<file path="src/rtl/nios2_oci_trace_pkg.sv">
// Shared types and helpers for the OCI trace capture unit.
package nios2_oci_trace_pkg;

  typedef enum logic [1:0] {
    CAPTURE = 2'd0,
    DRAIN   = 2'd1,
    DONE    = 2'd2
  } trace_state_e;

  localparam int DEF_DCT_WIDTH   = 30;
  localparam int DEF_COUNT_WIDTH = 4;
  localparam int DEF_ENTRY_W     = DEF_COUNT_WIDTH + DEF_DCT_WIDTH;

  // Width of one stored FIFO entry: {tag, payload}.
  function automatic int entry_width(input int count_w, input int dct_w);
    return count_w + dct_w;
  endfunction

  // Increment that holds at the all-ones value of a w-bit counter (w <= 32).
  function automatic logic [31:0] sat_inc(input logic [31:0] v, input int w);
    logic [31:0] mx;
    mx = (w >= 32) ? 32'hFFFF_FFFF : ((32'd1 << w) - 32'd1);
    return (v >= mx) ? mx : v + 32'd1;
  endfunction

endpackage

</file>
<file path="src/rtl/nios2_oci_trace_fifo.sv">
// First-word-fall-through FIFO; the head is visible the cycle after it is written.
module nios2_oci_trace_fifo #(
  parameter int WIDTH = 34,
  parameter int DEPTH = 16,
  parameter int AW    = $clog2(DEPTH)
) (
  input  logic             clk,
  input  logic             reset_n,
  input  logic             push,
  input  logic             pop,
  input  logic             flush,
  input  logic [WIDTH-1:0] din,
  output logic [WIDTH-1:0] dout,
  output logic             valid,
  output logic [AW:0]      level
);

  logic [WIDTH-1:0] mem [DEPTH];
  logic [AW-1:0]    wr_ptr;
  logic [AW-1:0]    rd_ptr;

  // Storage; cleared on reset so no stale frame survives a restart.
  always_ff @(posedge clk or negedge reset_n) begin
    if (!reset_n) begin
      for (int i = 0; i < DEPTH; i++) mem[i] <= '0;
    end else if (push && !flush) begin
      mem[wr_ptr] <= din;
    end
  end

  // Pointers and occupancy; flush dominates any push or pop in the same cycle.
  always_ff @(posedge clk or negedge reset_n) begin
    if (!reset_n) begin
      wr_ptr <= '0;
      rd_ptr <= '0;
      level  <= '0;
    end else if (flush) begin
      wr_ptr <= '0;
      rd_ptr <= '0;
      level  <= '0;
    end else begin
      if (push) wr_ptr <= wr_ptr + AW'(1);
      if (pop)  rd_ptr <= rd_ptr + AW'(1);
      case ({push, pop})
        2'b10:   level <= level + (AW+1)'(1);
        2'b01:   level <= level - (AW+1)'(1);
        default: level <= level;
      endcase
    end
  end

  assign valid = (level != '0);
  // Head is forced to zero when empty so the read port never shows stale data.
  assign dout  = valid ? mem[rd_ptr] : '0;

endmodule

</file>
<file path="src/rtl/nios2_oci_trace_capture.sv">
// Trace capture: FIFO of {dct_count, dct_buffer} frames, drop accounting and
// a capture/drain/done state machine controlled by the test-end signals.
module nios2_oci_trace_capture
  import nios2_oci_trace_pkg::*;
#(
  parameter int DCT_WIDTH   = 30,
  parameter int COUNT_WIDTH = 4,
  parameter int DEPTH       = 16,
  parameter int CNT_WIDTH   = 16
) (
  input  logic                     clk,
  input  logic                     reset_n,
  input  logic [DCT_WIDTH-1:0]     dct_buffer,
  input  logic [COUNT_WIDTH-1:0]   dct_count,
  input  logic                     dct_push,
  input  logic                     test_ending,
  input  logic                     test_has_ended,
  output logic                     out_valid,
  input  logic                     out_ready,
  output logic [DCT_WIDTH-1:0]     out_data,
  output logic [COUNT_WIDTH-1:0]   out_count,
  output logic [$clog2(DEPTH):0]   level,
  output logic                     overflow,
  output logic [CNT_WIDTH-1:0]     frame_count,
  output logic [CNT_WIDTH-1:0]     drop_count,
  output logic                     done
);

  localparam int LW = $clog2(DEPTH);
  localparam int EW = entry_width(COUNT_WIDTH, DCT_WIDTH);

  trace_state_e    state;
  logic            pop;
  logic            full;
  logic            flush;
  logic            cap_push;
  logic            push_acc;
  logic            push_drop;
  logic [EW-1:0]   head;

  assign pop       = out_valid && out_ready;
  assign full      = (level == (LW+1)'(DEPTH));
  // Abort flushes on the edge that enters DONE.
  assign flush     = test_has_ended && (state != DONE);
  assign cap_push  = (state == CAPTURE) && dct_push && !test_has_ended;
  // A pop in the same cycle frees the slot, so a full FIFO still accepts.
  assign push_acc  = cap_push && (!full || pop);
  assign push_drop = cap_push && full && !pop;

  nios2_oci_trace_fifo #(.WIDTH(EW), .DEPTH(DEPTH)) u_fifo (
    .clk     (clk),
    .reset_n (reset_n),
    .push    (push_acc),
    .pop     (pop),
    .flush   (flush),
    .din     ({dct_count, dct_buffer}),
    .dout    (head),
    .valid   (out_valid),
    .level   (level)
  );

  assign {out_count, out_data} = head;

  // Frame/drop accounting; only reachable in CAPTURE, so frozen afterwards.
  always_ff @(posedge clk or negedge reset_n) begin
    if (!reset_n) begin
      frame_count <= '0;
      drop_count  <= '0;
      overflow    <= 1'b0;
    end else begin
      if (push_acc)
        frame_count <= CNT_WIDTH'(sat_inc(32'(frame_count), CNT_WIDTH));
      if (push_drop) begin
        drop_count <= CNT_WIDTH'(sat_inc(32'(drop_count), CNT_WIDTH));
        overflow   <= 1'b1;
      end
    end
  end

  // Capture/drain/done control; done is sticky until reset.
  always_ff @(posedge clk or negedge reset_n) begin
    if (!reset_n) begin
      state <= CAPTURE;
      done  <= 1'b0;
    end else begin
      case (state)
        CAPTURE: begin
          if (test_has_ended) begin
            state <= DONE;
            done  <= 1'b1;
          end else if (test_ending) begin
            state <= DRAIN;
          end
        end
        DRAIN: begin
          if (test_has_ended || level == '0 ||
              (level == (LW+1)'(1) && pop)) begin
            state <= DONE;
            done  <= 1'b1;
          end
        end
        DONE: begin
          state <= DONE;
          done  <= 1'b1;
        end
        default: begin
          state <= DONE;
          done  <= 1'b1;
        end
      endcase
    end
  end

endmodule

</file>
<file path="config.mk">
export PLATFORM = ihp-sg13g2
export DESIGN_NAME = nios2_oci_trace_capture
export DESIGN_NICKNAME = d
export VERILOG_FILES = /design/src/rtl/nios2_oci_trace_pkg.sv /design/src/rtl/nios2_oci_trace_fifo.sv /design/src/rtl/nios2_oci_trace_capture.sv
export SDC_FILE = /design/constraint.sdc
export NUM_CORES = 1
export LEC_CHECK = 0
export ABC_AREA = 1
export ABC_CLOCK_PERIOD_IN_PS = 1300
export BUFFER_PORTS_ARGS = -buffer_cell sg13g2_buf_2
export CAP_MARGIN = 25
export CORE_MARGIN = 20
export CORE_UTILIZATION = 45
export DETAILED_ROUTE_END_ITERATION = 10
export GPL_ROUTABILITY_DRIVEN = 0
export GPL_TIMING_DRIVEN = 0
export PLACE_DENSITY = 0.69
export SYNTH_ARGS = -nofsm -noshare
export SYNTH_HDL_FRONTEND = slang
export SYNTH_SLANG_ARGS = --single-unit
</file>
<file path="constraint.sdc">
create_clock -name clk -period 1.3 [get_ports clk]
set_input_delay 0 -clock clk [delete_from_list [all_inputs] [get_ports clk]]
set_output_delay 0 -clock clk [all_outputs]
set_load 0.02 [all_outputs]
</file>
After elaboration in Yosys (flattened, before gate mapping) --
Cells that the tools add are included.
Cells by class: add/subtract/negate cells 6, multiply operators 0, div/mod/pow operators 0, magnitude comparators 5, eq/ne operators 9, shift operators 0, muxes and demuxes 22, bitwise operators 2, reduce and logical (&&, ||, !) cells 25
Operators by type and width (count):
- $bwmux 544 | 1
- $bmux 34 s4 | 1
- $demux 34 s4 | 1
- $mux 34 | 4
- $add 16x1->16 const B | 2
- $ge 16x16->1 const B | 2
- $mux 16 | 2
- $mux 4 | 4
- $ge 5x5->1 const B | 2
- $logic_and 1x1->1 | 10
- $not 4->5 | 2
- $pmux 5 s2 | 1
- $add 4x1->4 const B | 2
- $mux 2 | 3
- $ne 2x2->1 const B | 3
- $add 5x1->5 const B | 1
- $eq 5x1->1 const B | 1
- $eq 5x5->1 const B | 1
- $logic_not 5->1 | 1
- $lt 5x1->1 const B | 1
- $mux 5 | 1
- $reduce_bool 5->1 | 1
- $sub 5x1->5 const B | 1
- $eq 2x1->1 const B | 2
- 11 further kinds | 19
Storage, ports and cells: register bits 593, latch bits 0, memory bits (writable) 0, ROM bits 0, input port bits 40, output and inout bits 74, logic and storage cells 93, memories kept 0

Longest topological paths before layout --
Gate-level depths: netlist of the first run.
depth after elaboration 7, gate-level depth with buffers 15, depth with buffers taken out 13

Hierarchy --
From an unflattened synthesis of the first run, not the netlist that was laid out.
Second synthesis, totals: cell total of the unflattened synthesis 3116, area total of the unflattened synthesis 51827.6 sq um
By module, submodules not included:
- nios2_oci_trace_fifo | instances 1, cells an instance 2914, area each 48617.9 sq um, seq. area each 27286.8 sq um
- nios2_oci_trace_capture | instances 1, cells an instance 202, area each 3209.7 sq um, seq. area each 1763.6 sq um

Worst setup path before layout of the first run --
OpenSTA, ideal clock, no wires.
path kind register to register, start reg u_fifo.level[0], end reg drop_count[7], library setup time 127 ps, arrival time 1286 ps, required time 1173 ps, slack -113 ps, cell stages (with the launch flop) 13, buffers on the path 3, period minus slack after synthesis 1413 ps, path through dfrbpq_1 > buf_8 > nor2_2 > nand3_1 > buf_4 > nor2_2 > nand3_1 > nor2_2 > nand3_1 > nor2_2 > nand2_2 > buf_8 > o21ai_1
Between the ends: word-level cells in the longest chain between the ends 4, elaborated cells between the ends (all ways) 6, classes of those cells eq/ne: 1; reduce/logical: 5
RTL lines:
- start: declaration | line nios2_oci_trace_fifo.sv:15 | output logic [AW:0] level
- start signal: assignment | line nios2_oci_trace_fifo.sv:45 | 2'b10: level <= level + (AW+1)'(1);
- start signal: assignment | line nios2_oci_trace_fifo.sv:46 | 2'b01: level <= level - (AW+1)'(1);
- start signal: assignment | line nios2_oci_trace_fifo.sv:47 | default: level <= level;
- $reduce_bool 5->1 | line nios2_oci_trace_fifo.sv:52 | assign valid = (level != '0);
- $logic_and 1x1->1 | line nios2_oci_trace_capture.sv:41 | assign pop = out_valid && out_ready;
- $logic_not 1->1 | line nios2_oci_trace_capture.sv:48 | assign push_drop = cap_push && full && !pop;
- $logic_and 1x1->1 (*) | line nios2_oci_trace_capture.sv:48
- end signal: assignment | line nios2_oci_trace_capture.sv:74 | drop_count <= CNT_WIDTH'(sat_inc(32'(drop_count), CNT_WIDTH));
- end: declaration | line nios2_oci_trace_capture.sv:25 | output logic [CNT_WIDTH-1:0] drop_count,
Mark *: on every way between the ends. The rest lies on a longest branch, timed or not. A chain may end at the register's enable or synchronous reset.

Worst setup path in the final report of the first run --
start reg state[1], end reg u_fifo.mem[427] in the netlist's numbering
Between the ends: word-level cells in the longest chain between the ends 5, elaborated cells between the ends (all ways) 8, classes of those cells eq/ne: 1; reduce/logical: 7
RTL lines:
- start: declaration | line nios2_oci_trace_capture.sv:32 | trace_state_e state;
- start signal: assignment | line nios2_oci_trace_capture.sv:83 | state <= CAPTURE;
- start signal: assignment | line nios2_oci_trace_capture.sv:89 | state <= DONE;
- start signal: assignment | line nios2_oci_trace_capture.sv:92 | state <= DRAIN;
- $logic_not 2->1 | line nios2_oci_trace_capture.sv:45 | assign cap_push = (state == CAPTURE) && dct_push && !test_has_ended;
- $logic_and 1x1->1 (2 in a row) | line nios2_oci_trace_capture.sv:45
- $logic_and 1x1->1 | line nios2_oci_trace_capture.sv:47 | assign push_acc = cap_push && (!full || pop);
- $logic_and 1x1->1 (*) | line nios2_oci_trace_fifo.sv:26 | end else if (push && !flush) begin
- end signal: indexed assignment | line nios2_oci_trace_fifo.sv:27 | mem[wr_ptr] <= din;
- end: declaration | line nios2_oci_trace_fifo.sv:18 | logic [WIDTH-1:0] mem [DEPTH];
Marked as above.

==> results.toml, run 1 <==
[global_routing]
grt-ovfl-total = 0
metal4_usage_pct = 4.212
grt_max_degree = 17
use_metal3_pct = 27.45
busiest_layer = "Metal2"
antenna_found_initial = 0
grt_pass1_vias = 26450
grt_usage_pct = 16.83
grt_pass1_wl_mm = 248.4
metal2_usage_pct = 36.15

[logic_synthesis]
yosysUniqueCellTypes = 28
ys_seq_area_share_pct = 59.51
synthesis.area_sq_um = 48820
synth-seq-cells = 593
ys_warn_count = 1
syn-num-nets = 2975
synth_area_per_cell_sq_um = 16.63
syn_inst = 2935

[floorplan]
start_util_pct = 45.68
ios = 114
dieArea_sq_um = 136400
rows = 86
core_sq_um = 106900
die_h_um = 369.4
taps = 0
die_w_um = 369.4

[layout]
syn_to_final_growth_pct = 41.15
antenna_cells = 0
postLayoutCoreUtil_pct = 64.47
drive_gt1_share_pct = 22.54
nFillCells = 4501
nNetsFinal = 3735

[placement]
port_buffers = 113
place_hpwl_mm = 130.5

[detailed_routing]
drt-pass1-iter-count = 6
ant_nets = 0
first_iter_violations = 4265
wirelength_mm = 201.7
post-route-drc-count = 0
routedWlPerCell_um = 54.52
vias = 30460
via_per_inst = 8.234

[timing]
setup_viol = 617
slew-limit-headroom_pct = 85.25
max_clock_freq_mhz = 512.5
worst_slew_pin_slew_ns = 0.3699
layout_min_cycle_time_ns = 1.951
finalClockSkew_ns = 0.01530
finalHoldViolations = 0
fin_crit_sh_pct = 150.1
drv_fanout = 1
slew_violations = 0
hold-worst-slack_ns = 0.1367
rsz0062_at_grt = "true"
setup_ws_ns = -0.6511

[clock_tree]
cts_sinks = 593
htree_levels = 4
clk_pin_slew_ns = 0.03
clock-root-buffer = "buf_16"
cts_buffers = 92
clk_path_buf_depth = 3
clock_latency_ns = 0.34
cts_tree = "done"

[run]
drv_cap = 0

[critical_path]
worstPathRequired_ns = 1.47
critical_path_class = "reg -> reg"
critPathTopFamily = "buffers and inverters"
critPathMaxFanout = 8
crit_buf_inv = 9
cp-start-kind = "register"
crit_arrival_ns = 2.12
critPathMaxStageDelay_ns = 0.19
slowest_stage = "dfrbpq_2"
path_cells = "nor2_2, nand2_2, buf_1, nor2b_2, nand2_2, buf_8, nor2_2, buf_2, buf_2, nand3_1, buf_2, buf_8, buf_16, buf_16, buf_16, o21ai_1"
worstSetupEndpointType = "register"

[pwr]
ir_drop_v = 0.02204
leakagePower_nw = 3136
power.density_nw_per_um2 = 891.7

[outcome]
run_status = "finished, violations left"
violations = "max-fanout violations, negative setup slack"

[hold_path]
hp-class = "in -> reg"
cells in the final DEF (no fill, tap or decap), types with 16 or more instances in the layout:
cell           Yosys  final
nand3_1          160    160
nor2_2             8     16
a21oi_1          218    177
nand2_1          753    702
buf_16             0    261
dfrbpq_1         593    582
buf_2             50    162
buf_4             19     81
nand2_2            4     55
nor2b_1           16     16
buf_1            206    310
inv_1             95     84
a22oi_1          113    113
dlygate4sd3_1      0     41
a221oi_1          32     32
o21ai_1          585    585
buf_8              2    186
a21oi_2            0     41
nor2_1            26     18
path summary, 6_finish.rpt:
kind	cells after the start	slack (ns)	start	to
worst max-delay path	16	-0.65	state[1]	u_fifo.mem[427]
worst min-delay path	5	0.14	test_has_ended	u_fifo.wr_ptr[2]
worst max register to register	16	-0.65	state[1]	u_fifo.mem[427]
worst min register to register	1	0.28	done	done
max in group asynchronous	6	0.03	reset_n	u_fifo.mem[289]
min in group asynchronous	4	0.59	reset_n	u_fifo.mem[76]
registers in the layout, indices dropped and copies added, names as in the netlist:
name	count
done	1
drop_count	16
frame_count	16
overflow	1
u_fifo.rd_ptr	4
state	2
u_fifo.wr_ptr	4
u_fifo.level	5
u_fifo.mem	544
metal layers:
metal	routed length, um	vias up
Metal1	-	12040
Metal2	77940	14380
Metal3	82910	3603
Metal4	35730	440
Metal5	5142	-
final cells by class:
class / instances / area, sq um / share of cell area [%]
Buffer: 255 / 5200 / 7.546
Inverter: 97 / 604.2 / 0.8768
Multi-Input combinational cell: 1968 / 17440 / 25.31
Sequential cell: 593 / 29070 / 42.18
Clock buffer: 98 / 4445 / 6.451
Clock inverter: 1 / 5.443 / 0.007899
Timing Repair Buffer: 688 / 12150 / 17.62
Yosys cell counts:
master | instances | share of area (%)
xor2_1 | 1 | 0.030
buf_4 | 19 | 0.56
nor4_1 | 1 | 0.022
nor2b_2 | 1 | 0.026
and3_1 | 2 | 0.052
nor2_1 | 26 | 0.39
nor2b_1 | 16 | 0.30
o21ai_1 | 585 | 11
inv_2 | 2 | 0.030
nand2_2 | 4 | 0.089
a21oi_1 | 218 | 4.1
a22oi_1 | 113 | 2.5
buf_1 | 206 | 3.1
nand3_1 | 160 | 3.0
nor3_2 | 1 | 0.033
dfrbpq_1 | 593 | 60
nor3_1 | 14 | 0.26
nor2_2 | 8 | 0.18
xnor2_1 | 10 | 0.30
inv_1 | 95 | 1.1
buf_8 | 2 | 0.097
nand4_1 | 6 | 0.13
or2_1 | 1 | 0.019
nand2b_1 | 6 | 0.11
buf_2 | 50 | 0.93
nand2_1 | 753 | 11
a21o_1 | 10 | 0.26
a221oi_1 | 32 | 0.95
per-stage QoR:
stage               setup slack [ns]  setup TNS [ns]  power, mW  area [sq um]  cells
floorplan                   -0.09816          -5.688      29.35         49090   2935
finish                       -0.6511         -258.92      61.45         68910   3700
CTS                          -0.5909         -119.33      57.85         64540   3624
global placement              -6.257        -3760.69      35.50         50120   3048
global route                 -0.7050         -296.93      61.87         68910   3700
detailed placement            -1.635         -441.32      36.10         52600   3390
worst reg2reg max path, stage by stage, from the launching register on:
cell and delay, ns:
dfrbpq_2 0.19, nor2_2 0.08, nand2_2 0.07, buf_1 0.08, nor2b_2 0.10, nand2_2 0.09, buf_8 0.10, nor2_2 0.11
buf_2 0.14, buf_2 0.09, nand3_1 0.13, buf_2 0.15, buf_8 0.10, buf_16 0.08, buf_16 0.08, buf_16 0.08
o21ai_1 0.14
cells by family (layout without fill, tap and decap cells):
| family | Yosys count | in the layout | synth area share, % |
|---|---|---|---|
| and+or+nand+nor | 999 | 999 | 15.78 |
| AOI/OAI and AO/OA | 958 | 958 | 18.65 |
| xor gates and xnor gates | 11 | 11 | 0.3271 |
| DFF | 593 | 593 | 59.51 |
| buffers and inverters | 374 | 1139 | 5.742 |
where the power goes:
part / total, mW / switching (mW) / internal (mW)
logic: 19.6 / 11.3 / 8.31
clock network: 16.9 / 5.99 / 11.0
registers: 24.9 / 0.106 / 24.8
total: 61.5 / 17.4 / 44.1
timing repair:
item / in CTS / in global routing
gates resized for setup: 845 / 466
endpoints found under the setup margin: 615 / 640
hold endpoints to repair: 196 / 4
setup buffers: 107 / 110
pin swaps: 55 / 92
hold buffers: 39 / 2
Power figures use the tool's default switching activity.
==> run 2, diff against run 1 <==
Settings changed: CORE_MARGIN 20 to 22, RECOVER_POWER from default to 50.
==> results.toml, run 2 (synthesized netlist as in run 1, its figures left out) <==
[critical_path]
crit_arrival_ns = 2.14
r2r-end = "u_fifo.mem[25]"
cp_common_cell = "buf_8"
critPathMaxFanout = 5
worstPathRequired_ns = 1.30
r2r_start = "state[1]"
critical_path_class = "reg -> out"
endpoint = "out_data[19]"
reg2reg_depth = 17
cp-startpoint = "u_fifo.rd_ptr[1]"
path_cells = "buf_8, buf_16, buf_1, nor2_2, buf_8, buf_1, inv_2, nor2b_1, a221oi_1, a21oi_1, o21ai_1, a21oi_2, buf_8"
cp-start-kind = "register"
worstSetupEndpointType = "primary output"
critPathMaxStageDelay_ns = 0.23
r2r_setup_slack_ns = -0.70
slowest_stage = "a221oi_1"

[floorplan]
start_util_pct = 45.61
die_w_um = 373.4
core_sq_um = 107000
die_h_um = 373.4
rows = 86
ios = 114
dieArea_sq_um = 139400
taps = 0

[timing]
fin_crit_sh_pct = 164.5
finalHoldViolations = 0
hold-worst-slack_ns = 0.1323
worst_slew_pin_slew_ns = 0.4205
slew-limit-headroom_pct = 83.23
setup_viol = 657
layout_min_cycle_time_ns = 2.138
setup_ws_ns = -0.8383
rsz0062_at_grt = "true"
drv_fanout = 1
slew_violations = 0
finalClockSkew_ns = 0.04494
max_clock_freq_mhz = 467.7

[layout]
drive_gt1_share_pct = 21.61
largestRegisters = "u_fifo.mem x544, drop_count x16, frame_count x16"
final_common_cell = "nand2_1"
final_cell_mix = "704 x nand2_1, 585 x o21ai_1, 583 x dfrbpq_1"
antenna_cells = 0
top_register = "u_fifo.mem"
syn_to_final_growth_pct = 45.37
largest_register_ffs = 544
postLayoutCoreUtil_pct = 66.30
nNetsFinal = 3885
fin_cells = 3850

[pwr]
leakagePower_nw = 3065
power.density_nw_per_um2 = 851.8
ir_drop_v = 0.01663
finalPower_mw = 60.46

[global_routing]
antenna_found_initial = 1
grt_usage_pct = 18.24
grt_pass1_wl_mm = 269.4
metal4_usage_pct = 7.139
busiest_layer = "Metal2"
grt-ovfl-total = 0
grt_max_degree = 17
use_metal3_pct = 27.11
grt_pass1_vias = 27510
metal2_usage_pct = 40.32

[detailed_routing]
wirelength_mm = 219.0
via_per_inst = 8.385
drt-pass1-iter-count = 7
routedWlPerCell_um = 56.89
vias = 32280
ant_nets = 0
post-route-drc-count = 0
first_iter_violations = 4769

[clock_tree]
cts_sinks = 593
cts_buffers = 92
clk_path_buf_depth = 3
htree_levels = 4
clk_pin_slew_ns = 0.03
cts_tree = "done"
clock-root-buffer = "buf_16"
clock_latency_ns = 0.37

[placement]
port_buffers = 113
dp_slack_ns = -1.573
place_hpwl_mm = 132.1
placedCellCount = 3391

[outcome]
run_status = "finished, violations left"
violations = "max-fanout violations, negative setup slack"

[hold_path]
hp-class = "in -> reg"

[run]
drv_cap = 0
[run 2: cell count changes in the layout (fill, tap and decap cells not counted), moves of 2 or more]
| cell | delta |
|---|---|
| inv_2 | +2 |
| inv_8 | -3 |
| a21oi_1 | +3 |
| nand2_1 | +2 |
| buf_2 | -21 |
| buf_16 | +21 |
| buf_4 | -18 |
| a21oi_2 | -3 |
| buf_8 | +24 |
| buf_1 | +145 |
| nand2_2 | -2 |
[run 2: critical path, delay by kind of cell (launching register included)]
kind / cells / cell delay (ns)
flip-flops: 1 / 0.21
buffers and inverters: 7 / 0.70
AND/OR/NAND/NOR: 2 / 0.17
AO/OA/AOI/OAI: 4 / 0.70
[run 2: through the flow]
step | TNS, ns | cell area (sq um)
6_report | -297.18 | 70970
5_1_grt | -304.29 | 70970
4_1_cts | -99.03 | 67460
3_5_place_dp | -479.92 | 52600
3_3_place_gp | -3782.34 | 50120
2_1_floorplan | -5.688 | 49090
[run 2: cell type report]
class	instances	area [sq um]
buffer	252	4981
clock inverter	1	5.443
fill	4325	36070
clock buffer	98	4445
multi-input combinational	1968	17410
timing repair buffer	841	14470
inverter	97	598.8
sequential	593	29070
[run 2: how the worst min path moves through the flow]
| stage | cells after the start | from | endpoint | slack (ns) |
|---|---|---|---|---|
| finish | 6 | dct_push | drop_count[1] | 0.13 |
| global route | 6 | dct_push | drop_count[1] | 0.11 |
| CTS | 4 | dct_push | overflow | 0.001 |
| detailed placement | 3 | test_ending | state[0] | 0.18 |
| global placement | 3 | test_ending | state[0] | 0.18 |
| floorplan | 0 | reset_n | done | 0.1 |
[run 2: timing repair]
action / 4_1_cts / 5_1_grt
hold endpoints to repair: 193 / 8
pin swaps: 67 / 82
setup buffers: 176 / 201
hold buffers: 38 / 2
resized for setup: 1161 / 257
setup endpoints to repair: 631 / 659
[run 2: metal layers]
metal | wire (um) | vias up | part of all wire (%)
Metal1 | - | 12340 | -
Metal2 | 80530 | 15080 | 37
Metal3 | 84010 | 4315 | 38
Metal4 | 49340 | 545 | 23
Metal5 | 5122 | - | 2.3
[run 2: report_power, final]
group	switching, mW	total (mW)	internal [mW]
Combinational	11.1	18.4	7.36
Clock	6.16	17.1	11.0
Sequential	0.109	24.9	24.8
